Note: the PDK is modified. The flow below ran on ASAP7 with modified .lib files, in which the cells' delays, pin capacitances and power were randomly rescaled. The results are therefore not those of the original ASAP7. The other PDK files (.lef, .gds, wire RC) are unchanged.

==> config.mk <==
export PLATFORM = asap7
export DESIGN_NAME = burst_write_resp_collector_flat
export DESIGN_NICKNAME = d
export VERILOG_FILES = /design/src/rtl/burst_write_resp_collector_if.sv /design/src/rtl/burst_write_resp_collector.sv /design/src/flat_wrapper.sv
export SDC_FILE = /design/constraint.sdc
export NUM_CORES = 1
export LEC_CHECK = 0
export BUFFER_PORTS_ARGS = -buffer_cell BUFx2_ASAP7_75t_R
export CORE_MARGIN = 1
export CORE_UTILIZATION = 50
export CORNER = TC
export CTS_CLUSTER_DIAMETER = 40
export CTS_CLUSTER_SIZE = 28
export DETAILED_ROUTE_END_ITERATION = 7
export PLACE_DENSITY = 0.71
export SYNTH_ARGS = -nofsm -noshare
export SYNTH_HDL_FRONTEND = slang
export SYNTH_SLANG_ARGS = --single-unit
export TC_NLDM_LIB_FILES = /design/modified/asap7sc7p5t_AO_RVT_TT_nldm_211120.lib /design/modified/asap7sc7p5t_INVBUF_RVT_TT_nldm_220122.lib /design/modified/asap7sc7p5t_OA_RVT_TT_nldm_211120.lib /design/modified/asap7sc7p5t_SIMPLE_RVT_TT_nldm_211120.lib /design/modified/asap7sc7p5t_SEQ_RVT_TT_nldm_220123.lib
==> constraint.sdc <==
# times in ps, capacitances in fF
create_clock -name clk -period 710 [get_ports clk]
set_input_delay 35.5 -clock clk [delete_from_list [all_inputs] [get_ports clk]]
set_output_delay 35.5 -clock clk [all_outputs]
set_load 5 [all_outputs]
==> src/rtl/burst_write_resp_collector_if.sv <==
// rtl/burst_write_resp_collector_if.sv - command, beat-response and completion signals of the response collector
// Ports (signals):
//   c_addr/c_length/c_valid -> c_ready    : burst command from the requester side
//   r_data/r_valid          -> r_ready    : per-beat write response from the burst pipeline
//   b_addr/b_len/b_resp/b_valid <- b_ready: aggregated burst completion
//   outstanding                           : commands currently queued
// master modport drives commands, beats and b_ready; slave modport is the collector.
interface burst_write_resp_collector_if #(
    parameter int ADDR_WIDTH = 32,
    parameter int CNT_WIDTH  = 3
);
    logic [ADDR_WIDTH-1:0] c_addr;
    logic [7:0]            c_length;
    logic                  c_valid;
    logic                  c_ready;
    logic [ADDR_WIDTH-1:0] r_data;
    logic                  r_valid;
    logic                  r_ready;
    logic [ADDR_WIDTH-1:0] b_addr;
    logic [7:0]            b_len;
    logic [1:0]            b_resp;
    logic                  b_valid;
    logic                  b_ready;
    logic [CNT_WIDTH-1:0]  outstanding;

    modport master (
        output c_addr, c_length, c_valid, r_data, r_valid, b_ready,
        input  c_ready, r_ready, b_addr, b_len, b_resp, b_valid, outstanding
    );

    modport slave (
        input  c_addr, c_length, c_valid, r_data, r_valid, b_ready,
        output c_ready, r_ready, b_addr, b_len, b_resp, b_valid, outstanding
    );
endinterface

==> src/rtl/burst_write_resp_collector.sv <==
// rtl/burst_write_resp_collector.sv - collects per-beat write responses into one completion per burst
// Ports:
//   clk    : clock, rising edge
//   rst_n  : asynchronous active-low reset
//   bus    : slave modport; c_* commands into the FIFO, r_* beat responses,
//            b_* completion (addr, len-1, OKAY/SLVERR), outstanding = queued commands
module burst_write_resp_collector #(
    parameter int ADDR_WIDTH = 32,
    parameter int CMD_DEPTH  = 4,
    parameter int CNT_WIDTH  = 3
) (
    input  logic                         clk,
    input  logic                         rst_n,
    burst_write_resp_collector_if.slave  bus
);
    localparam int PTR_WIDTH = (CMD_DEPTH > 1) ? $clog2(CMD_DEPTH) : 1;
    localparam logic [CNT_WIDTH-1:0] FULL_CNT = CNT_WIDTH'(CMD_DEPTH);

    logic [ADDR_WIDTH-1:0] r_fifo_addr [CMD_DEPTH];
    logic [7:0]            r_fifo_len  [CMD_DEPTH];
    logic [PTR_WIDTH-1:0]  r_wr_ptr;
    logic [PTR_WIDTH-1:0]  r_rd_ptr;
    logic [CNT_WIDTH-1:0]  r_count;
    logic [7:0]            r_beat_cnt;
    logic                  r_err_acc;
    logic [ADDR_WIDTH-1:0] r_b_addr;
    logic [7:0]            r_b_len;
    logic [1:0]            r_b_resp;
    logic                  r_b_valid;

    logic [ADDR_WIDTH-1:0] w_head_addr;
    logic [7:0]            w_head_len;
    logic [ADDR_WIDTH-1:0] w_exp_addr;
    logic                  w_c_ready;
    logic                  w_r_ready;
    logic                  w_push;
    logic                  w_beat;
    logic                  w_last;
    logic                  w_mismatch;

    assign w_head_addr = r_fifo_addr[r_rd_ptr];
    assign w_head_len  = r_fifo_len[r_rd_ptr];
    assign w_exp_addr  = w_head_addr + ADDR_WIDTH'(r_beat_cnt);

    // Full check uses only the registered count so c_ready never depends on a same-cycle pop.
    assign w_c_ready = (r_count != FULL_CNT);
    // A beat may only be taken when the completion register is free or being drained,
    // because the last beat of a burst reloads it.
    assign w_r_ready = (r_count != '0) && (!r_b_valid || bus.b_ready);

    assign w_push = bus.c_valid && w_c_ready;
    assign w_beat = bus.r_valid && w_r_ready;
    assign w_last = w_beat && (r_beat_cnt == w_head_len);
    // Anything other than a definite match (including X/Z response data) is an error.
    assign w_mismatch = !((bus.r_data == w_exp_addr) === 1'b1);

    assign bus.c_ready     = w_c_ready;
    assign bus.r_ready     = w_r_ready;
    assign bus.b_addr      = r_b_addr;
    assign bus.b_len       = r_b_len;
    assign bus.b_resp      = r_b_resp;
    assign bus.b_valid     = r_b_valid;
    assign bus.outstanding = r_count;

    // Command storage needs no reset: entries are only read while counted as valid.
    always_ff @(posedge clk) begin
        if (w_push) begin
            r_fifo_addr[r_wr_ptr] <= bus.c_addr;
            r_fifo_len[r_wr_ptr]  <= bus.c_length;
        end
    end

    always_ff @(posedge clk or negedge rst_n) begin
        if (!rst_n) begin
            r_wr_ptr   <= '0;
            r_rd_ptr   <= '0;
            r_count    <= '0;
            r_beat_cnt <= '0;
            r_err_acc  <= 1'b0;
            r_b_addr   <= '0;
            r_b_len    <= '0;
            r_b_resp   <= 2'b00;
            r_b_valid  <= 1'b0;
        end else begin
            if (w_push) begin
                r_wr_ptr <= r_wr_ptr + PTR_WIDTH'(1);
            end
            if (w_last) begin
                r_rd_ptr <= r_rd_ptr + PTR_WIDTH'(1);
            end

            if (w_push && !w_last) begin
                r_count <= r_count + CNT_WIDTH'(1);
            end else if (!w_push && w_last) begin
                r_count <= r_count - CNT_WIDTH'(1);
            end

            if (w_beat) begin
                if (w_last) begin
                    r_beat_cnt <= '0;
                    r_err_acc  <= 1'b0;
                end else begin
                    r_beat_cnt <= r_beat_cnt + 8'd1;
                    r_err_acc  <= r_err_acc | w_mismatch;
                end
            end

            // A last beat during a draining handshake reloads the register, keeping b_valid high.
            if (w_last) begin
                r_b_addr  <= w_head_addr;
                r_b_len   <= w_head_len;
                r_b_resp  <= (r_err_acc || w_mismatch) ? 2'b10 : 2'b00;
                r_b_valid <= 1'b1;
            end else if (r_b_valid && bus.b_ready) begin
                r_b_valid <= 1'b0;
            end
        end
    end
endmodule

==> src/flat_wrapper.sv <==
// flat-port wrapper written by rule: the top's interface ports become plain ports
module burst_write_resp_collector_flat 
#(
    parameter int ADDR_WIDTH = 32,
    parameter int CMD_DEPTH  = 4,
    parameter int CNT_WIDTH  = 3
)
  (clk, rst_n, bus_c_addr, bus_c_length, bus_c_valid, bus_r_data, bus_r_valid, bus_b_ready, bus_c_ready, bus_r_ready, bus_b_addr, bus_b_len, bus_b_resp, bus_b_valid, bus_outstanding);
  burst_write_resp_collector_if #(.ADDR_WIDTH(ADDR_WIDTH), .CNT_WIDTH(CNT_WIDTH)) bus_i ();
  input  logic clk;
  input  logic rst_n;
  input wire logic [$bits(bus_i.c_addr)-1:0] bus_c_addr;
  input wire logic [$bits(bus_i.c_length)-1:0] bus_c_length;
  input wire logic [$bits(bus_i.c_valid)-1:0] bus_c_valid;
  input wire logic [$bits(bus_i.r_data)-1:0] bus_r_data;
  input wire logic [$bits(bus_i.r_valid)-1:0] bus_r_valid;
  input wire logic [$bits(bus_i.b_ready)-1:0] bus_b_ready;
  output wire logic [$bits(bus_i.c_ready)-1:0] bus_c_ready;
  output wire logic [$bits(bus_i.r_ready)-1:0] bus_r_ready;
  output wire logic [$bits(bus_i.b_addr)-1:0] bus_b_addr;
  output wire logic [$bits(bus_i.b_len)-1:0] bus_b_len;
  output wire logic [$bits(bus_i.b_resp)-1:0] bus_b_resp;
  output wire logic [$bits(bus_i.b_valid)-1:0] bus_b_valid;
  output wire logic [$bits(bus_i.outstanding)-1:0] bus_outstanding;
  assign bus_i.c_addr = bus_c_addr;
  assign bus_i.c_length = bus_c_length;
  assign bus_i.c_valid = bus_c_valid;
  assign bus_i.r_data = bus_r_data;
  assign bus_i.r_valid = bus_r_valid;
  assign bus_i.b_ready = bus_b_ready;
  assign bus_c_ready = bus_i.c_ready;
  assign bus_r_ready = bus_i.r_ready;
  assign bus_b_addr = bus_i.b_addr;
  assign bus_b_len = bus_i.b_len;
  assign bus_b_resp = bus_i.b_resp;
  assign bus_b_valid = bus_i.b_valid;
  assign bus_outstanding = bus_i.outstanding;
  burst_write_resp_collector #(.ADDR_WIDTH(ADDR_WIDTH), .CMD_DEPTH(CMD_DEPTH), .CNT_WIDTH(CNT_WIDTH)) u_core (.clk(clk), .rst_n(rst_n), .bus(bus_i));
endmodule
==> asap7_excerpts/config.mk <==
# From asap7/config.mk (excerpt)
# A value set with ?= is a default, which the design's own settings replace.
export DONT_USE_CELLS          = *x1p*_ASAP7* *xp*_ASAP7*
export DONT_USE_CELLS          += SDF* ICG*
export IO_PLACER_H             ?= M4
export IO_PLACER_V             ?= M5
export PLACE_DENSITY ?= 0.60
export MIN_ROUTING_LAYER       ?= M2
export MIN_CLK_ROUTING_LAYER   ?= M4
export MAX_ROUTING_LAYER       ?= M7
==> asap7_excerpts/tech.lef <==
# From asap7/lef/asap7_tech_1x_201209.lef (excerpt)
LAYER M1
  TYPE ROUTING ;
  DIRECTION VERTICAL ;
  PITCH 0.036 ;
  WIDTH 0.018 ;
END M1
LAYER M2
  TYPE ROUTING ;
  DIRECTION HORIZONTAL ;
  WIDTH 0.018 ;
  PITCH 0.045 0.036 ;
END M2
LAYER M3
  TYPE ROUTING ;
  DIRECTION VERTICAL ;
  PITCH 0.036 ;
  WIDTH 0.018 ;
END M3
LAYER M4
  TYPE ROUTING ;
  DIRECTION HORIZONTAL ;
  PITCH 0.048 ;
  WIDTH 0.024 ;
END M4
LAYER M5
  TYPE ROUTING ;
  DIRECTION VERTICAL ;
  PITCH 0.048 ;
  WIDTH 0.024 ;
END M5
LAYER M6
  TYPE ROUTING ;
  DIRECTION HORIZONTAL ;
  PITCH 0.064 ;
  WIDTH 0.032 ;
END M6
LAYER M7
  TYPE ROUTING ;
  DIRECTION VERTICAL ;
  PITCH 0.064 ;
  WIDTH 0.032 ;
  TYPE ROUTING ;
  DIRECTION VERTICAL ;
END M7
# From asap7/lef/asap7sc7p5t_28_R_1x_220121a.lef (excerpt)
SITE asap7sc7p5t
  CLASS CORE ;
  SIZE 0.054 BY 0.270 ;
END asap7sc7p5t
==> asap7_excerpts/setRC.tcl <==
# From asap7/setRC.tcl (excerpt)
# Resistance in kohm and capacitance in fF, per um of wire. Final timing uses extracted values instead.
set_layer_rc -layer M2 -resistance 4.62311E-02 -capacitance 1.84542E-01
set_layer_rc -layer M3 -resistance 3.63251E-02 -capacitance 1.53955E-01
set_layer_rc -layer M4 -resistance 2.03083E-02 -capacitance 1.89434E-01
set_layer_rc -layer M5 -resistance 1.93005E-02 -capacitance 1.71593E-01
set_layer_rc -layer M6 -resistance 1.18619E-02 -capacitance 1.76146E-01
set_layer_rc -layer M7 -resistance 1.25311E-02 -capacitance 1.47030E-01
set_wire_rc -signal -resistance 3.23151E-02 -capacitance 1.73323E-01
set_wire_rc -clock -resistance 5.13971E-02 -capacitance 1.44549E-01
==> asap7_excerpts/modified/cells.lib <==
/* modified .lib: these are not the original PDK's values */
/* Excerpt of the modified library that the flow read. It holds, for a selection of cell families,
   the type with the most instances after synthesis of the first run. Some cells of the worst setup
   path after layout of the first run are included. Some of that path's arcs have their delay table,
   with only the index points near the path's slews and loads. Where several tables fit an arc's
   edges, the slowest sets its delay; tables that set no delay on this path are left out. The other
   tables are samples, cut to their first index points. All files have the units and conditions of
   the first. Everything else is left out. */
/* /design/modified/asap7sc7p5t_AO_RVT_TT_nldm_211120.lib (modified) */
library (asap7sc7p5t_AO_RVT_TT_nldm_211120) {
  delay_model : table_lookup;
  capacitive_load_unit (1,ff);
  leakage_power_unit : "1pW";
  time_unit : "1ps";
  voltage_unit : "1V";
  nom_voltage : 0.7;
  lu_table_template (delay_template_7x7_x1) {
    variable_1 : input_net_transition;
    variable_2 : total_output_net_capacitance;
  }
  power_lut_template (power_template_7x7_x1) {
    variable_1 : input_transition_time;
    variable_2 : total_output_net_capacitance;
  }
  cell (AO21x1_ASAP7_75t_R) {
    area : 0.08748;
    leakage_power () {
      value : 80.0798;
    }
    pin (Y) {
      direction : output;
      function : "(A1 * A2) + (B)";
      max_capacitance : 46.08;
      internal_power () {
        related_pin : "B";
        when : "(!A1 * !A2)";
        rise_power (power_template_7x7_x1) {
          index_1 ("5, 10");
          index_2 ("0.72, 1.44");
          values ( \
            "0.0859112, 0.0893571", \
            "0.0823752, 0.0856264" \
          );
        }
      }
    }
    pin (A1) {
      direction : input;
      capacitance : 0.411459;
      rise_capacitance : 0.411459;
      fall_capacitance : 0.405134;
    }
    pin (A2) {
      direction : input;
      capacitance : 0.421815;
      rise_capacitance : 0.421815;
      fall_capacitance : 0.421511;
    }
    pin (B) {
      direction : input;
      capacitance : 0.422345;
      rise_capacitance : 0.417737;
      fall_capacitance : 0.422345;
    }
  }
  cell (AO22x1_ASAP7_75t_R) {
    area : 0.13122;
    pin (Y) {
      direction : output;
      function : "(A1 * A2) + (B1 * B2)";
      max_capacitance : 46.08;
      timing () {
        related_pin : "B2";
        timing_sense : positive_unate;
        timing_type : combinational;
        when : "(!A1 * A2 * B1)";
        cell_fall (delay_template_7x7_x1) {
          index_1 ("10, 20, 40");
          index_2 ("0.72, 1.44");
          values ( \
            "24.5679, 27.7554", \
            "27.6417, 30.8311", \
            "33.3917, 36.6029" \
          );
        }
      }
    }
    pin (A1) {
      direction : input;
      capacitance : 0.276232;
      rise_capacitance : 0.276232;
      fall_capacitance : 0.275825;
    }
    pin (A2) {
      direction : input;
      capacitance : 0.302346;
      rise_capacitance : 0.299152;
      fall_capacitance : 0.302346;
    }
    pin (B1) {
      direction : input;
      capacitance : 0.29373;
      rise_capacitance : 0.29373;
      fall_capacitance : 0.289776;
    }
    pin (B2) {
      direction : input;
      capacitance : 0.313347;
      rise_capacitance : 0.313347;
      fall_capacitance : 0.313197;
    }
  }
}
/* /design/modified/asap7sc7p5t_INVBUF_RVT_TT_nldm_220122.lib (modified) */
library (asap7sc7p5t_INVBUF_RVT_TT_nldm_211120) {
  lu_table_template (delay_template_7x7_x1) {
    variable_1 : input_net_transition;
    variable_2 : total_output_net_capacitance;
  }
  power_lut_template (power_template_7x7_x1) {
    variable_1 : input_transition_time;
    variable_2 : total_output_net_capacitance;
  }
  cell (BUFx2_ASAP7_75t_R) {
    area : 0.0729;
    leakage_power () {
      value : 132.333;
    }
    pin (Y) {
      direction : output;
      function : "A";
      max_capacitance : 92.16;
      timing () {
        related_pin : "A";
        timing_sense : positive_unate;
        timing_type : combinational;
        cell_rise (delay_template_7x7_x1) {
          index_1 ("5, 10, 20");
          index_2 ("1.44, 2.88");
          values ( \
            "10.6262, 12.7067", \
            "11.7417, 13.7784", \
            "13.7688, 15.8193" \
          );
        }
      }
      internal_power () {
        related_pin : "A";
        rise_power (power_template_7x7_x1) {
          index_1 ("5, 10, 20");
          index_2 ("1.44, 2.88, 5.76");
          values ( \
            "0.106014, 0.111083, 0.115661", \
            "0.10379, 0.108439, 0.113623", \
            "0.0991622, 0.10213, 0.105459" \
          );
        }
      }
    }
    pin (A) {
      direction : input;
      capacitance : 0.528936;
      rise_capacitance : 0.528936;
      fall_capacitance : 0.528888;
    }
  }
  cell (INVx1_ASAP7_75t_R) {
    area : 0.04374;
    leakage_power () {
      value : 40.4155;
    }
    pin (Y) {
      direction : output;
      function : "!A";
      max_capacitance : 46.08;
      timing () {
        related_pin : "A";
        timing_sense : negative_unate;
        timing_type : combinational;
        cell_fall (delay_template_7x7_x1) {
          index_1 ("80, 160, 320");
          index_2 ("1.44, 2.88, 5.76, 11.52");
          values ( \
            "12.3333, 17.2622, 24.5141, 35.3788", \
            "16.2442, 23.0701, 33.1387, 47.9072", \
            "21.0594, 30.4643, 44.3707, 64.8326" \
          );
        }
      }
    }
    pin (A) {
      direction : input;
      capacitance : 0.644725;
      rise_capacitance : 0.644725;
      fall_capacitance : 0.644433;
    }
  }
}
/* /design/modified/asap7sc7p5t_OA_RVT_TT_nldm_211120.lib (modified) */
library (asap7sc7p5t_OA_RVT_TT_nldm_211120) {
  lu_table_template (delay_template_7x7_x1) {
    variable_1 : input_net_transition;
    variable_2 : total_output_net_capacitance;
  }
  cell (OA211x2_ASAP7_75t_R) {
    area : 0.11664;
    leakage_power () {
      value : 131.51;
    }
    pin (Y) {
      direction : output;
      function : "(A1 * B * C) + (A2 * B * C)";
      max_capacitance : 92.16;
    }
    pin (A1) {
      direction : input;
      capacitance : 0.429521;
      rise_capacitance : 0.425148;
      fall_capacitance : 0.429521;
    }
    pin (A2) {
      direction : input;
      capacitance : 0.454879;
      rise_capacitance : 0.454653;
      fall_capacitance : 0.454879;
    }
    pin (B) {
      direction : input;
      capacitance : 0.346555;
      rise_capacitance : 0.346555;
      fall_capacitance : 0.341043;
    }
    pin (C) {
      direction : input;
      capacitance : 0.35592;
      rise_capacitance : 0.35592;
      fall_capacitance : 0.348353;
    }
  }
  cell (OA21x2_ASAP7_75t_R) {
    area : 0.10206;
    pin (Y) {
      direction : output;
      function : "(A1 * B) + (A2 * B)";
      max_capacitance : 92.16;
      timing () {
        related_pin : "A1";
        timing_sense : positive_unate;
        timing_type : combinational;
        cell_fall (delay_template_7x7_x1) {
          index_1 ("40, 80");
          index_2 ("1.44, 2.88");
          values ( \
            "29.6597, 32.8768", \
            "35.9721, 39.3941" \
          );
        }
      }
    }
    pin (A1) {
      direction : input;
      capacitance : 0.488122;
      rise_capacitance : 0.481488;
      fall_capacitance : 0.488122;
    }
    pin (A2) {
      direction : input;
      capacitance : 0.514704;
      rise_capacitance : 0.513853;
      fall_capacitance : 0.514704;
    }
    pin (B) {
      direction : input;
      capacitance : 0.503936;
      rise_capacitance : 0.503936;
      fall_capacitance : 0.497298;
    }
  }
}
/* /design/modified/asap7sc7p5t_SIMPLE_RVT_TT_nldm_211120.lib (modified) */
library (asap7sc7p5t_SIMPLE_RVT_TT_nldm_211120) {
  lu_table_template (delay_template_7x7_x1) {
    variable_1 : input_net_transition;
    variable_2 : total_output_net_capacitance;
  }
  cell (AND2x2_ASAP7_75t_R) {
    area : 0.08748;
    leakage_power () {
      value : 124.322;
    }
    pin (Y) {
      direction : output;
      function : "(A * B)";
      max_capacitance : 92.16;
      timing () {
        related_pin : "A";
        timing_sense : positive_unate;
        timing_type : combinational;
        cell_fall (delay_template_7x7_x1) {
          index_1 ("10, 20, 40");
          index_2 ("1.44, 2.88");
          values ( \
            "13.035, 14.9722", \
            "15.2518, 17.1189", \
            "19.2361, 21.157" \
          );
        }
      }
    }
    pin (A) {
      direction : input;
      capacitance : 0.468826;
      rise_capacitance : 0.468826;
      fall_capacitance : 0.456;
    }
    pin (B) {
      direction : input;
      capacitance : 0.510532;
      rise_capacitance : 0.510244;
      fall_capacitance : 0.510532;
    }
  }
  cell (FAx1_ASAP7_75t_R) {
    area : 0.20412;
    pin (CON) {
      direction : output;
      function : "(!A * !B) + (!A * !CI) + (!B * !CI)";
      max_capacitance : 46.08;
      timing () {
        related_pin : "A";
        timing_sense : negative_unate;
        timing_type : combinational;
        when : "(B * !CI)";
        cell_rise (delay_template_7x7_x1) {
          index_1 ("5, 10, 20");
          index_2 ("1.44, 2.88, 5.76, 11.52");
          values ( \
            "24.3749, 35.3715, 57.2575, 100.965", \
            "25.9976, 36.9807, 58.9063, 102.629", \
            "28.7996, 39.8265, 61.773, 105.451" \
          );
        }
      }
    }
    pin (SN) {
      direction : output;
      function : "(A * B * !CI) + (A * !B * CI) + (!A * B * CI) + (!A * !B * !CI)";
      max_capacitance : 46.08;
    }
    pin (A) {
      direction : input;
      capacitance : 1.79042;
      rise_capacitance : 1.78682;
      fall_capacitance : 1.79042;
    }
    pin (B) {
      direction : input;
      capacitance : 1.95678;
      rise_capacitance : 1.95594;
      fall_capacitance : 1.95678;
    }
    pin (CI) {
      direction : input;
      capacitance : 1.46457;
      rise_capacitance : 1.46245;
      fall_capacitance : 1.46457;
    }
  }
  cell (MAJx2_ASAP7_75t_R) {
    area : 0.13122;
    leakage_power () {
      value : 123.884;
    }
    pin (Y) {
      direction : output;
      function : "(A * B) + (A * C) + (B * C)";
      max_capacitance : 92.16;
    }
    pin (A) {
      direction : input;
      capacitance : 0.585666;
      rise_capacitance : 0.585309;
      fall_capacitance : 0.585666;
    }
    pin (B) {
      direction : input;
      capacitance : 1.10516;
      rise_capacitance : 1.09639;
      fall_capacitance : 1.10516;
    }
    pin (C) {
      direction : input;
      capacitance : 0.93983;
      rise_capacitance : 0.93983;
      fall_capacitance : 0.939014;
    }
  }
  cell (NAND2x1_ASAP7_75t_R) {
    area : 0.08748;
    leakage_power () {
      value : 52.9166;
    }
    pin (Y) {
      direction : output;
      function : "(!A) + (!B)";
      max_capacitance : 46.08;
      timing () {
        related_pin : "A";
        timing_sense : negative_unate;
        timing_type : combinational;
        cell_rise (delay_template_7x7_x1) {
          index_1 ("5, 10, 20");
          index_2 ("0.72, 1.44, 2.88");
          values ( \
            "7.05643, 9.07208, 13.0035", \
            "8.2229, 10.3047, 14.223", \
            "10.7105, 12.7531, 16.7199" \
          );
        }
      }
    }
    pin (A) {
      direction : input;
      capacitance : 0.732735;
      rise_capacitance : 0.732735;
      fall_capacitance : 0.705939;
    }
    pin (B) {
      direction : input;
      capacitance : 0.732845;
      rise_capacitance : 0.731744;
      fall_capacitance : 0.732845;
    }
  }
  cell (NOR2x1_ASAP7_75t_R) {
    area : 0.08748;
    leakage_power () {
      value : 97.6547;
    }
    pin (Y) {
      direction : output;
      function : "(!A * !B)";
      max_capacitance : 46.08;
      timing () {
        related_pin : "B";
        timing_sense : negative_unate;
        timing_type : combinational;
        cell_fall (delay_template_7x7_x1) {
          index_1 ("80, 160");
          index_2 ("0.72, 1.44");
          values ( \
            "16.9583, 21.8068", \
            "22.6592, 29.2752" \
          );
        }
      }
    }
    pin (A) {
      direction : input;
      capacitance : 0.86117;
      rise_capacitance : 0.828819;
      fall_capacitance : 0.86117;
    }
    pin (B) {
      direction : input;
      capacitance : 0.874775;
      rise_capacitance : 0.874775;
      fall_capacitance : 0.872651;
    }
  }
  cell (OR2x2_ASAP7_75t_R) {
    area : 0.08748;
    leakage_power () {
      value : 151.688;
    }
    pin (Y) {
      direction : output;
      function : "(A) + (B)";
      max_capacitance : 92.16;
    }
    pin (A) {
      direction : input;
      capacitance : 0.390172;
      rise_capacitance : 0.381503;
      fall_capacitance : 0.390172;
    }
    pin (B) {
      direction : input;
      capacitance : 0.400988;
      rise_capacitance : 0.400988;
      fall_capacitance : 0.40006;
    }
  }
  cell (OR4x1_ASAP7_75t_R) {
    area : 0.10206;
    pin (Y) {
      direction : output;
      function : "(A) + (B) + (C) + (D)";
      max_capacitance : 46.08;
      timing () {
        related_pin : "C";
        timing_sense : positive_unate;
        timing_type : combinational;
        cell_fall (delay_template_7x7_x1) {
          index_1 ("20, 40, 80");
          index_2 ("1.44, 2.88");
          values ( \
            "24.1526, 27.8424", \
            "26.3059, 29.9897", \
            "29.7693, 33.5969" \
          );
        }
      }
    }
    pin (A) {
      direction : input;
      capacitance : 0.459055;
      rise_capacitance : 0.459055;
      fall_capacitance : 0.456223;
    }
    pin (B) {
      direction : input;
      capacitance : 0.424928;
      rise_capacitance : 0.416627;
      fall_capacitance : 0.424928;
    }
    pin (C) {
      direction : input;
      capacitance : 0.421788;
      rise_capacitance : 0.413512;
      fall_capacitance : 0.421788;
    }
    pin (D) {
      direction : input;
      capacitance : 0.436769;
      rise_capacitance : 0.42719;
      fall_capacitance : 0.436769;
    }
  }
  cell (TIEHIx1_ASAP7_75t_R) {
    area : 0.04374;
    leakage_power () {
      value : 0.552405;
    }
    pin (H) {
      direction : output;
      function : "1";
    }
  }
  cell (XNOR2x2_ASAP7_75t_R) {
    area : 0.16038;
    leakage_power () {
      value : 222.345;
    }
    pin (Y) {
      direction : output;
      function : "(A * B) + (!A * !B)";
      max_capacitance : 92.16;
      timing () {
        related_pin : "A";
        timing_sense : positive_unate;
        timing_type : combinational;
        when : "B";
        cell_rise (delay_template_7x7_x1) {
          index_1 ("5, 10");
          index_2 ("1.44, 2.88, 5.76");
          values ( \
            "13.6299, 15.9301, 19.8804", \
            "14.3485, 16.6485, 20.5995" \
          );
        }
      }
    }
    pin (A) {
      direction : input;
      capacitance : 0.807304;
      rise_capacitance : 0.803766;
      fall_capacitance : 0.807304;
    }
    pin (B) {
      direction : input;
      capacitance : 0.780489;
      rise_capacitance : 0.780489;
      fall_capacitance : 0.693689;
    }
  }
}
/* /design/modified/asap7sc7p5t_SEQ_RVT_TT_nldm_220123.lib (modified) */
library (asap7sc7p5t_SEQ_RVT_TT_nldm_220123) {
  lu_table_template (delay_template_7x7) {
    variable_1 : input_net_transition;
    variable_2 : total_output_net_capacitance;
  }
  power_lut_template (passive_power_template_7x1) {
    variable_1 : input_transition_time;
  }
  cell (DFFASRHQNx1_ASAP7_75t_R) {
    area : 0.37908;
    pin (QN) {
      direction : output;
      function : "IQN";
      max_capacitance : 46.08;
      timing () {
        related_pin : "CLK";
        timing_sense : non_unate;
        timing_type : rising_edge;
        cell_rise (delay_template_7x7) {
          index_1 ("10, 20");
          index_2 ("23.04, 46.08");
          values ( \
            "83.116, 133.183", \
            "84.8886, 135.123" \
          );
        }
      }
    }
    pin (CLK) {
      direction : input;
      capacitance : 0.36569;
      rise_capacitance : 0.36569;
      fall_capacitance : 0.364266;
    }
    pin (D) {
      direction : input;
      capacitance : 0.443726;
      rise_capacitance : 0.443726;
      fall_capacitance : 0.441416;
    }
    pin (RESETN) {
      direction : input;
      capacitance : 0.584434;
      rise_capacitance : 0.584434;
      fall_capacitance : 0.582486;
    }
    pin (SETN) {
      direction : input;
      capacitance : 0.852766;
      rise_capacitance : 0.85102;
      fall_capacitance : 0.852766;
    }
    ff (IQN,IQNN) {
      clear : "!SETN";
      clocked_on : "CLK";
      next_state : "!D";
      preset : "!RESETN";
    }
  }
  cell (DFFHQNx1_ASAP7_75t_R) {
    area : 0.2916;
    leakage_power () {
      value : 199.871;
    }
    pin (QN) {
      direction : output;
      function : "IQN";
      max_capacitance : 46.08;
    }
    pin (CLK) {
      direction : input;
      capacitance : 0.375041;
      rise_capacitance : 0.374829;
      fall_capacitance : 0.375041;
      internal_power () {
        when : "(!D * !QN)";
        fall_power (passive_power_template_7x1) {
          index_1 ("5, 10, 20");
          values ( \
            "0.4935, 0.490548, 0.485475" \
          );
        }
      }
    }
    pin (D) {
      direction : input;
      capacitance : 0.441469;
      rise_capacitance : 0.441469;
      fall_capacitance : 0.439008;
    }
    ff (IQN,IQNN) {
      clocked_on : "CLK";
      next_state : "!D";
    }
  }
}
(results with the modified .lib)
; ---- The excerpt's cells in the synthesized netlist of the first run
[synth_cell_usage]
columns = lib_cell, count, total_area_um2
row1 = BUFx2, 232, 16.913
row2 = AO21x1, 201, 17.583
row3 = NOR2x1, 178, 15.571
row4 = DFFHQNx1, 160, 46.656
row5 = INVx1, 115, 5.030
row6 = NAND2x1, 108, 9.448
row7 = XNOR2x2, 60, 9.623
row8 = OA211x2, 60, 6.998
row9 = DFFASRHQNx1, 58, 21.987
row10 = OA21x2, 50, 5.103
row11 = OR2x2, 37, 3.237
row12 = AND2x2, 32, 2.799
row13 = OR4x1, 7, 0.714
row14 = MAJx2, 5, 0.656
row15 = AO22x1, 3, 0.394
row16 = FAx1, 1, 0.204
row17 = TIEHIx1, 1, 0.044
row18 = other types (25), 149, 18.502
row19 = all cells, 1457, 181.463

; ---- Worst setup path after layout of the first run, arc by arc
; With extracted wires. A load is pins plus wire; the timer also models wire resistance, so a delay can differ from the table's value at that load.
[layout_launch]
path_kind = reg-to-reg
launch_clock_arrival_ps = 52.8
[layout_path_arcs]
columns = lib_cell, arc, edges, input_wire_delay_ps, in_slew_ps, load_cap_fF, arc_delay_ps, t_out_ps
row1 = DFFASRHQNx1, CLK->QN, rise->rise, 0.0, 17.4, 24.60, 84.1, 136.9
row2 = INVx1, A->Y, rise->fall, 4.8, 132.9, 5.60, 29.5, 171.2
row3 = AO211x2, A1->Y, fall->fall, 0.2, 35.6, 1.78, 29.5, 200.9
row4 = AND2x2, A->Y, fall->fall, 0.1, 12.0, 2.78, 15.1, 216.1
row5 = FAx1, A->CON, fall->rise, 0.4, 9.0, 4.46, 48.4, 264.9
row6 = NOR2x1, B->Y, rise->fall, 0.6, 94.5, 0.40, 15.7, 281.1
row7 = AO221x1, A2->Y, fall->fall, 0.0, 17.0, 0.44, 30.0, 311.1
row8 = AO32x1, A3->Y, fall->fall, 0.0, 10.0, 2.31, 36.9, 348.0
row9 = OR4x1, C->Y, fall->fall, 0.4, 22.4, 1.93, 25.6, 373.9
row10 = AO21x1, A1->Y, fall->fall, 0.2, 13.0, 9.44, 49.0, 423.1
row11 = OA21x2, A1->Y, fall->fall, 1.9, 70.7, 0.67, 32.7, 457.8
row12 = OR5x1, C->Y, fall->fall, 0.1, 9.3, 0.52, 23.9, 481.8
row13 = OR5x1, C->Y, fall->fall, 0.0, 8.0, 0.79, 24.7, 506.5
row14 = OR5x1, E->Y, fall->fall, 0.1, 9.2, 1.89, 29.6, 536.2
row15 = AO22x1, B2->Y, fall->fall, 0.4, 14.5, 0.56, 25.2, 561.9
[layout_path_end]
arrival_time_ps = 561.9
t_required_ps = 759.2
slack_ps = 197.3

(results with the modified .lib)
==> results of run 1 <==
==> cells in the mapped netlist, types with 3 or more instances <==
cell type	n	area [um2]
INVx1	115	5.030
OA21x2	50	5.103
OR5x1	8	0.9331
XOR2x2	11	1.764
OR2x2	37	3.237
BUFx2	232	16.91
MAJx2	5	0.6561
DFFASRHQNx1	58	21.99
AND2x2	32	2.799
AO22x1	3	0.3937
OA222x2	4	0.6998
AND4x1	6	0.6124
OAI21x1	28	3.266
AOI21x1	8	0.9331
DFFHQNx1	160	46.66
NOR2x1	178	15.57
AO21x1	201	17.58
NAND2x1	108	9.448
XNOR2x2	60	9.623
AO211x2	9	2.100
BUFx3	4	0.3499
OR3x1	18	1.575
OA211x2	60	6.998
NAND3x1	3	0.4811
BUFx6f	3	0.4374
AND3x1	27	2.362
AO32x1	3	0.3499
OR4x1	7	0.7144
==> routing by layer <==
| metal | vias up | wire length, um | GRT usage (%) |
|---|---|---|---|
| M1 | 4464 | - | - |
| M2 | 6142 | 1468 | 24.30 |
| M5 | 0 | 66 | 1.332 |
| M4 | 78 | 363 | 2.390 |
| M6 | 0 | 0 | 0 |
| M3 | 574 | 1572 | 17.64 |
| M7 | - | 0 | 0 |
==> kinds of logic after synthesis <==
logic type               Yosys count  synth area share [%]
AO/OA/AOI/OAI                    375                 21.45
flip-flops                       218                 37.83
adder cells (fa/ha/maj)            6                0.4740
buffers and inverters            358                 12.91
AND/OR/NAND/NOR                  427                 21.01
other                              2               0.04821
XOR/XNOR                          71                 6.275
==> critical path, stage by stage, from the launching register on <==
cell and delay [ps]:
DFFASRHQNx1 84, INVx1 29, AO211x2 29, AND2x2 15, FAx1 48, NOR2x1 16
AO221x1 30, AO32x1 37, OR4x1 26, AO21x1 49, OA21x2 33, OR5x1 24
OR5x1 25, OR5x1 30, AO22x1 25
==> registers in the layout (all words and copies together) (netlist names) <==
name,flops
u_core.bus.b_addr,32
u_core.bus.b_len,8
u_core.bus.b_resp,1
u_core.bus.b_valid,1
u_core.bus.outstanding,3
u_core.r_beat_cnt,8
u_core.r_err_acc,1
u_core.r_fifo_addr,128
u_core.r_fifo_len,32
u_core.r_rd_ptr,2
u_core.r_wr_ptr,2
==> area by class of cell <==
cell class	count	area share, %
Sequential cell	218	37.68
Clock buffer	17	1.312
Tap cell	140	2.241
Timing Repair Buffer	135	5.546
Inverter	116	2.793
Multi-Input combinational cell	879	49.02
Tie cell	59	1.416
==> per-stage QoR <==
step                util (%)  setup slack (ps)  cells  power (mW)
finish                 50.71             197.3   1564       1.603
global route           50.71             183.5   1564       1.667
CTS                    50.71             203.7   1564       1.603
detailed placement     50.01             205.9   1545       1.474
global placement       50.01             215.2   1545       1.468
floorplan                  -             294.7   1514       1.484
==> power groups by stage <==
stage / clock network (mW) / registers (mW) / logic (mW)
global route: 0.144 / 0.686 / 0.838
floorplan: 0 / 0.667 / 0.817
finish: 0.132 / 0.676 / 0.796
global placement: 0 / 0.685 / 0.782
detailed placement: 0 / 0.685 / 0.789
CTS: 0.135 / 0.676 / 0.792
==> worst max-delay path by stage <==
stage,from,to,cells after the start
6_report,u_core.r_rd_ptr[1]$_DFFE_PN0P_,u_core.r_err_acc$_DFFE_PN0P_,14
4_1_cts,u_core.r_rd_ptr[1]$_DFFE_PN0P_,u_core.r_err_acc$_DFFE_PN0P_,14
3_3_place_gp,u_core.r_rd_ptr[1]$_DFFE_PN0P_,u_core.r_err_acc$_DFFE_PN0P_,14
5_1_grt,u_core.r_rd_ptr[1]$_DFFE_PN0P_,u_core.r_err_acc$_DFFE_PN0P_,14
3_5_place_dp,u_core.r_rd_ptr[1]$_DFFE_PN0P_,u_core.r_err_acc$_DFFE_PN0P_,14
2_1_floorplan,u_core.r_rd_ptr[1]$_DFFE_PN0P_,u_core.r_err_acc$_DFFE_PN0P_,17
==> repair_timing <==
item | CTS | global route
hold buffers | 2 | 0
setup buffers | 0 | 0
hold endpoints to repair | 1 | 0
==> qor.yml, run 1 <==
finalHoldViolations: 0
io_pins: 125
stdcell_area_um2: 182.2
initial_core_util_pct: 50.51
first_global_vias: 9902
syn_area_um2: 181.5
seqPwrFrac_pct: 42.1
routed_wl_um: 3471
maxCapViolations: 0
path_clk_slew_ps: 19
reg2reg_from: "u_core.r_rd_ptr[1]$_DFFE_PN0P_"
die_area_um2: 443.1
critPathLaunchType: "register"
cts_resized: 0
dpl-instance-area_um2: 179.7
outcome: "finished, final reports clean"
die_w_um: 21.05
path_class: "reg -> reg"
min_period_ps: 512.7
overflow: 0
synth_ff_type: "DFFHQNx1"
grt_max_degree: 81
syn-instance-count: 1457
clock_latency_ps: 53
fmax_mhz: 1950
drc: 0
p_sw_mw: 0.5972
max_slew_margin_pct: 19.98
ys_seq_area_share_pct: 37.83
required_ps: 759
area_delta_synth_final_pct: 0.4017
critPathCaptureType: "register"
hold_depth: 2
wl_per_cell_um: 2.219
clkPwrFrac_pct: 8.2
post-route-period-util_pct: 72.22
min_path_type: "in -> reg"
nNetsFinal: 1498
routed_via_density: 7.198
diodes: 0
slew_viol_final: 0
p_leak_nw: 124.8
hold_slack_ps: 2.338
regToRegSetupSlack_ps: 197
hpwl_um: 2481
track_usage_pct: 9.333
synth-seq-cells: 218
clockRootBuffer: "BUFx4"
async_flop_share_pct: 26.61
synth-warning-count: 1
power_per_cell_area_nw_per_um2: 8799
cts_htree_levels: 1
final_cell_mix: "201 x AO21x1, 178 x NOR2x1, 160 x DFFHQNx1"
crit_fanout: 37
fin_tns_setup_ps: 0
r2r-end: "u_core.r_err_acc$_DFFE_PN0P_"
first_pass_iters: 4
rsz0062_at_grt: "no"
ir_drop_mv: 2.985
ff_latch_area_um2: 68.64
rows: 70
p_int_mw: 1.006
avgSynthCellArea_um2: 0.1245
combPwrFrac_pct: 49.6
place.port_buffers: 123
cts_tree: "done"
hold_end: "u_core.r_fifo_addr[3][16]$_DFFE_PP_"
die_y_um: 21.05
final_common_cell: "AO21x1"
cts_buffers: 11
drive_gt1_share_pct: 29.78
skew_ps: 4.628
tightest_slew_ps: 256.1
core_area_um2: 359.3
switching_share_pct: 37.25
ys_types: 42
grt_first_pass_wirelength_um: 5309
worstPathArrival_ps: 562
vias: 11260
setup_viol: 0
hp-start: "bus_c_addr[16]"
drtAntennaViolNets: 0
reg2reg_depth: 14
fillers: 1908
clkSinkCount: 218
drt_iter0_drc: 246
multiInputGateArea_um2: 89.30
gp_congestion: 0.5852
clock_path_buffers: 3
(Power assumes the default switching activity.)
==> run 2: changes to the inputs <==
PLACE_DENSITY = 0.73   (was 0.71)
clock period = 419 ps   (was 710 ps; I/O delays follow)
(results with the modified .lib)
==> run 2 against run 1 <==
  * Total power rose by 70%
  * First-iteration DRC count grew 16%
  * Global-route usage increased by 0.10 points
  * Cell area rose by 4.1%
  * Flip-flop and latch count did not move
  * Cell count up 6.3%
  * Sequential share of layout area is 1.5 points lower
  * Largest power group unchanged
==> qor.yml, run 2 (same netlist as run 1, synthesis figures left out) <==
cts_htree_levels: 1  # unchanged
final_core_util_pct: 52.79  # +2.1 points
grt_first_pass_wirelength_um: 5396  # +1.6%
seqPwrFrac_pct: 41.7  # -0.4 points
final_cell_mix: "218 x BUFx2, 201 x AO21x1, 178 x NOR2x1"
grt_max_degree: 81  # unchanged
setup_viol: 0  # unchanged
drt_iter0_drc: 285  # +16%
ir_drop_mv: 3.563  # +19%
crit_fanout: 12  # -68%
routed_wl_um: 3507  # +1.0%
min_period_ps: 401.9  # -110.8 ps
p_int_mw: 1.714  # +70%
die_area_um2: 443.1  # unchanged
fin_tns_setup_ps: 0  # unchanged
diodes: 0  # unchanged
clkSinkCount: 218  # unchanged
drtAntennaViolNets: 0  # unchanged
critPathLaunchType: "register"
tightest_slew_ps: 259.5  # +3.394 ps
cts_buffers: 11  # unchanged
cts_tree: "done"
required_ps: 468  # -291 ps
overflow: 0  # unchanged
max_slew_margin_pct: 18.92  # -1.1 points
switching_share_pct: 37.19  # -0.065 points
multiInputGateArea_um2: 89.30  # unchanged
io_pins: 125  # unchanged
clock_latency_ps: 56  # +3 ps
min_path_type: "in -> async"
ff_latch_area_um2: 68.64  # unchanged
clock_path_buffers: 3  # unchanged
reg2reg_depth: 16  # +2
wl_per_cell_um: 2.110  # -4.9%
vias: 11630  # +3.3%
die_w_um: 21.05  # unchanged
die_y_um: 21.05  # unchanged
power_per_cell_area_nw_per_um2: 14380  # +63%
rows: 70  # unchanged
fmax_mhz: 2488  # +28%
clockRootBuffer: "BUFx4"
post-route-period-util_pct: 95.93  # +24 points
initial_core_util_pct: 50.51  # unchanged
first_global_vias: 10210  # +3.1%
track_usage_pct: 9.436  # +0.10 points
final_common_cell: "BUFx2"
hold_slack_ps: 0.8758  # -1.462 ps
p_leak_nw: 133.0  # +6.6%
routed_via_density: 6.999  # -2.8%
clkPwrFrac_pct: 8.2  # about the same
gp_congestion: 0.5874  # +0.38%
fillers: 1885  # -1.2%
drc: 0  # unchanged
core_area_um2: 359.3  # unchanged
combPwrFrac_pct: 50.0  # +0.4 points
rsz0062_at_grt: "no"
hpwl_um: 2547  # +2.6%
first_pass_iters: 4  # unchanged
maxCapViolations: 0  # unchanged
path_class: "reg -> reg"
area_delta_synth_final_pct: 4.516
path_clk_slew_ps: 20  # about the same
critPathCaptureType: "register"
cts_resized: 0  # unchanged
p_sw_mw: 1.015  # +70%
nNetsFinal: 1596  # +6.5%
worstPathArrival_ps: 451  # -111 ps
regMostFlops: "u_core.r_fifo_addr"
skew_ps: 6.999  # +2.371 ps
outcome: "finished, final reports clean"
finalHoldViolations: 0  # unchanged
largest_reg_flops: 128  # unchanged
place.port_buffers: 123  # unchanged
cts_setup_buffers: 0  # unchanged
slew_viol_final: 0  # unchanged
drive_gt1_share_pct: 34.30  # +4.5 points
## run 2: worst max-delay path, stage by stage, from the launching register on
cell	delay (ps)
DFFASRHQNx1	51
AND2x2	18
AO211x2	23
AND2x2	15
FAx1	20
BUFx3	18
NOR2x1	7
AO221x1	29
AO32x1	38
OR4x1	25
AO21x1	24
BUFx3	17
OR3x1	15
AO22x1	23
OR5x1	21
OR5x1	29
AO22x1	25
## run 2: what timing repair did
action / CTS / global route
endpoints found under the setup margin: 0 / 0
hold endpoints to repair: 164 / 62
hold buffers: 68 / 22
## run 2: through the flow
stage | cell area, um2 | total power, mW | instances | worst slack [ps]
3_3_place_gp | 180.7 | 2.487 | 1555 | 22.37
6_report | 189.7 | 2.728 | 1662 | 17.06
3_5_place_dp | 180.7 | 2.501 | 1555 | 18.76
4_1_cts | 188.1 | 2.725 | 1640 | 17.70
5_1_grt | 189.7 | 2.836 | 1662 | 0.2204
2_1_floorplan | 184.0 | 2.515 | 1514 | 3.741
## run 2: path summary, 6_finish.rpt
kind / startpoint / end / slack (ps)
max: u_core.r_rd_ptr[1]$_DFFE_PN0P_ / u_core.r_err_acc$_DFFE_PN0P_ / 17
min: rst_n / u_core.bus.b_len[1]$_DFFE_PN0P_ / 0.9
max reg2reg: u_core.r_rd_ptr[1]$_DFFE_PN0P_ / u_core.r_err_acc$_DFFE_PN0P_ / 17
min reg2reg: u_core.bus.b_addr[5]$_DFFE_PN0P_ / u_core.bus.b_addr[5]$_DFFE_PN0P_ / 41
max in group asynchronous: rst_n / u_core.bus.b_addr[13]$_DFFE_PN0P_ / 379
min in group clk: bus_c_addr[5] / u_core.r_fifo_addr[3][5]$_DFFE_PP_ / 2
## run 2: power by group through the flow
| stage | clock network (mW) | registers, mW | logic, mW |
|---|---|---|---|
| after detailed placement | 0 | 1.16 | 1.34 |
| after global routing | 0.242 | 1.16 | 1.44 |
| after global placement | 0 | 1.15 | 1.33 |
| after floorplan | 0 | 1.13 | 1.38 |
| after CTS | 0.226 | 1.14 | 1.36 |
| final | 0.224 | 1.14 | 1.37 |
## run 2: area by class of cell
cell class | count | area share [%]
clock buffer | 17 | 1.261
inverter | 116 | 2.683
multi-input combinational | 879 | 47.09
sequential | 218 | 36.19
tap | 140 | 2.153
tie | 59 | 1.361
timing repair buffer | 233 | 9.264
## run 2: layer usage
metal | routed length [um] | track usage [%]
M2 | 1457 | 25.01
M3 | 1593 | 17.70
M4 | 399 | 2.203
M5 | 56 | 1.267
M6 | 0 | 0
M7 | 0 | 0
==> run 3: changes to the inputs <==
ABC_AREA = 1   (was not set)
SLEW_MARGIN = 40   (was not set)
(results with the modified .lib)
==> run 3 against run 2 <==
  * The run now ends with hold timing unresolved
  * Combinational power up 45%
  * Critical path depth up 2
  * Synthesized area up 5.9%
  * Register-to-register slack better by 13 ps
  * Global-route usage down 0.055 points
  * Clock skew up 1.3 ps
  * Largest cell class unchanged
  * Cell area up 3.5%
  * Clock-buffer cell count down 2
  * Flip-flop and latch count unchanged
  * Via count up 2.6%
==> qor.yml, run 3 <==
outcome: "finished with violations"
violations: "hold timing"
die_w_um: 21.60  # +2.6%
synth-seq-cells: 218  # unchanged
syn_area_um2: 192.1  # +5.9%
track_usage_pct: 9.381  # -0.055 points
diodes: 0  # unchanged
cts_htree_levels: 1  # unchanged
vias: 11940  # +2.6%
finalHoldViolations: 4  # +4
grt_max_degree: 107  # +32%
synth_top_area_cell: "DFFHQNx1"
drt_iter0_drc: 192  # -33%
first_pass_iters: 4  # unchanged
power.total_mw: 3.334  # +22%
wl_per_cell_um: 2.072  # -1.8%
power_per_cell_area_nw_per_um2: 16990  # +18%
io_pins: 125  # unchanged
clock_latency_ps: 57  # about the same
final_common_cell: "AO21x1"
rsz0062_at_grt: "no"
die_area_um2: 466.6  # +5.3%
clockRootBuffer: "BUFx4"
async_flop_share_pct: 26.61  # unchanged
synth_most_common_cell: "AO21x1"
min_path_type: "in -> reg"
drc: 0  # unchanged
hold_slack_ps: -1.022  # -1.898 ps
fin_tns_setup_ps: 0  # unchanged
maxCapViolations: 0  # unchanged
synthTopCellsByCount: "212 x AO21x1, 195 x NAND2x1, 187 x BUFx2, 160 x DFFHQNx1, 146 x AND2x2"
area_delta_synth_final_pct: 2.132
clock_path_buffers: 3  # unchanged
setup_viol: 0  # unchanged
gp_congestion: 0.5777  # -1.7%
syn-instance-count: 1579  # +8.4%
switching_share_pct: 43.20  # +6.0 points
cts_setup_buffers: 0  # unchanged
cts_resized: 0  # unchanged
synth_ff_type: "DFFHQNx1"
clkPwrFrac_pct: 6.6  # -1.6 points
worstPathArrival_ps: 430  # -22 ps
tightest_slew_ps: 210.0  # -49.44 ps
routed_via_density: 6.809  # -2.7%
first_global_vias: 10830  # +6.1%
ir_drop_mv: 4.920  # +38%
drtAntennaViolNets: 0  # unchanged
fin_cells: 1753  # +5.5%
required_ps: 460  # -9 ps
synth-warning-count: 1  # unchanged
nNetsFinal: 1685  # +5.6%
hpwl_um: 2571  # +0.97%
slew_viol_final: 0  # unchanged
overflow: 0  # unchanged
place.port_buffers: 123  # unchanged
initial_core_util_pct: 50.56  # about the same
cts_buffers: 11  # unchanged
regMostFlops: "u_core.r_fifo_addr"
min_period_ps: 388.9  # -13.07 ps
final_cell_mix: "212 x AO21x1, 195 x NAND2x1, 184 x BUFx2"
synth.top_cells.by_area: "DFFHQNx1 24%, DFFASRHQNx1 11%, AO21x1 9.7%"
ys_types: 40  # -4.8%
dp_cells: 1680  # +8.0%
die_y_um: 21.60  # +2.6%
p_int_mw: 1.893  # +10%
cts_tree: "done"
largest_reg_flops: 128  # unchanged
fmax_mhz: 2572  # +3.4%
synth_top_area_share_pct: 24.28  # -1.4 points
avgSynthCellArea_um2: 0.1217  # -2.3%
post-route-period-util_pct: 92.81  # -3.1 points
max_slew_margin_pct: 34.37  # +15 points
final_core_util_pct: 51.64  # -1.2 points
clkSinkCount: 218  # unchanged
grt_first_pass_wirelength_um: 5677  # +5.2%
core_area_um2: 380.0  # +5.8%
crit_fanout: 106  # +94
critPathCaptureType: "register"
rows: 72  # +2.9%
p_leak_nw: 129.4  # -2.7%
routed_wl_um: 3632  # +3.6%
seqPwrFrac_pct: 33.8  # -7.9 points
path_class: "reg -> reg"
critPathLaunchType: "register"
skew_ps: 8.307  # +1.308 ps
combPwrFrac_pct: 59.7  # +9.7 points
p_sw_mw: 1.440  # +42%
drive_gt1_share_pct: 30.39  # -3.9 points
path_clk_slew_ps: 30  # +10 ps
ys_seq_area_share_pct: 35.73  # -2.1 points
-- run 3: cell count changes after synthesis, moves of 13 or more --
| cell | delta |
|---|---|
| AND2x2 | +114 |
| BUFx2 | -45 |
| BUFx3 | +21 |
| INVx1 | +24 |
| NAND2x1 | +87 |
| NAND2x2 | +13 |
| NAND3x1 | +43 |
| NOR2x1 | -37 |
| OA211x2 | -59 |
| OR2x2 | -28 |
| OR3x1 | +21 |
| XNOR2x2 | -49 |
| XOR2x2 | +42 |
-- run 3: repair_timing --
item | CTS | global route
hold buffers | 46 | 12
endpoints found under the setup margin | 0 | 0
hold endpoints to repair | 164 | 17
-- run 3: worst paths after layout --
path | startpoint | to | slack, ps | cells after the start
setup / recovery | u_core.r_rd_ptr[1]$_DFFE_PN0P_ | u_core.r_err_acc$_DFFE_PN0P_ | 30 | 18
min in group asynchronous | rst_n | u_core.bus.b_addr[8]$_DFFE_PN0P_ | 5 | 2
hold reg to reg | u_core.r_fifo_len[0][1]$_DFFE_PP_ | u_core.r_fifo_len[0][1]$_DFFE_PP_ | 39 | 2
hold / removal | bus_c_addr[5] | u_core.r_fifo_addr[1][5]$_DFFE_PP_ | -1 | 3
max in group asynchronous | rst_n | u_core.bus.b_addr[25]$_DFFE_PN0P_ | 377 | 2
setup reg to reg | u_core.r_rd_ptr[1]$_DFFE_PN0P_ | u_core.r_err_acc$_DFFE_PN0P_ | 30 | 18
-- run 3: kinds of logic (layout without fill, tap and decap cells) --
| logic type | after synthesis | count (layout) | share of synthesized area, % |
|---|---|---|---|
| and+or+nand+nor | 632 | 632 | 31.39 |
| buffers and inverters | 372 | 345 | 13.13 |
| AOI/OAI and AO/OA | 284 | 284 | 13.72 |
| DFF | 218 | 218 | 35.73 |
| xor gates and xnor gates | 70 | 70 | 5.889 |
| other | 2 | 59 | 0.04553 |
| adders and majority gates | 1 | 1 | 0.1062 |
-- run 3: final cells by class --
type | count | area [um2]
flip-flops and latches | 218 | 68.64
multi-input cells | 987 | 98.18
repair buffers | 188 | 14.10
fillers | 2010 | 183.8
clock buffers | 15 | 2.245
tie cells | 59 | 2.581
inverters | 142 | 6.284
well taps | 144 | 4.199
-- run 3: per-layer routing --
metal | wire, um | up-vias | global-route usage [%]
M1 | - | 4768 | -
M2 | 1526 | 6471 | 24.11
M3 | 1698 | 625 | 18.61
M4 | 334 | 73 | 1.618
M5 | 73 | 0 | 1.342
M6 | 0 | 0 | 0
M7 | 0 | - | 0
-- run 3: worst max-delay path, stage by stage, from the launching register on --
cell and delay, ps:
DFFASRHQNx1 43, BUFx6f 20, NAND2x1 35, NAND3x1 12, NAND2x1 14, FAx1 64, OAI21x1 22, AOI21x1 12
NAND3x1 14, NOR2x1 10, NAND3x1 9, NOR2x1 9, NAND2x1 9, NOR2x1 9, NAND3x1 10, NOR2x1 13
NAND2x1 9, NAND2x1 7, NAND2x2 6
-- run 3: metrics by stage --
stage / worst slack [ps] / area [um2]
2_1_floorplan: 125.1 / 194.6
3_3_place_gp: 81.14 / 189.8
3_5_place_dp: 75.79 / 189.8
4_1_cts: 72.06 / 195.4
5_1_grt: 33.91 / 196.2
6_report: 30.12 / 196.2
-- run 3: power groups by stage --
stage	Combinational, mW	Clock (mW)	Sequential (mW)
floorplan	1.92	0	1.12
global placement	1.96	0	1.14
detailed placement	1.98	0	1.14
CTS	1.99	0.223	1.13
global route	2.10	0.236	1.14
finish	1.99	0.219	1.13
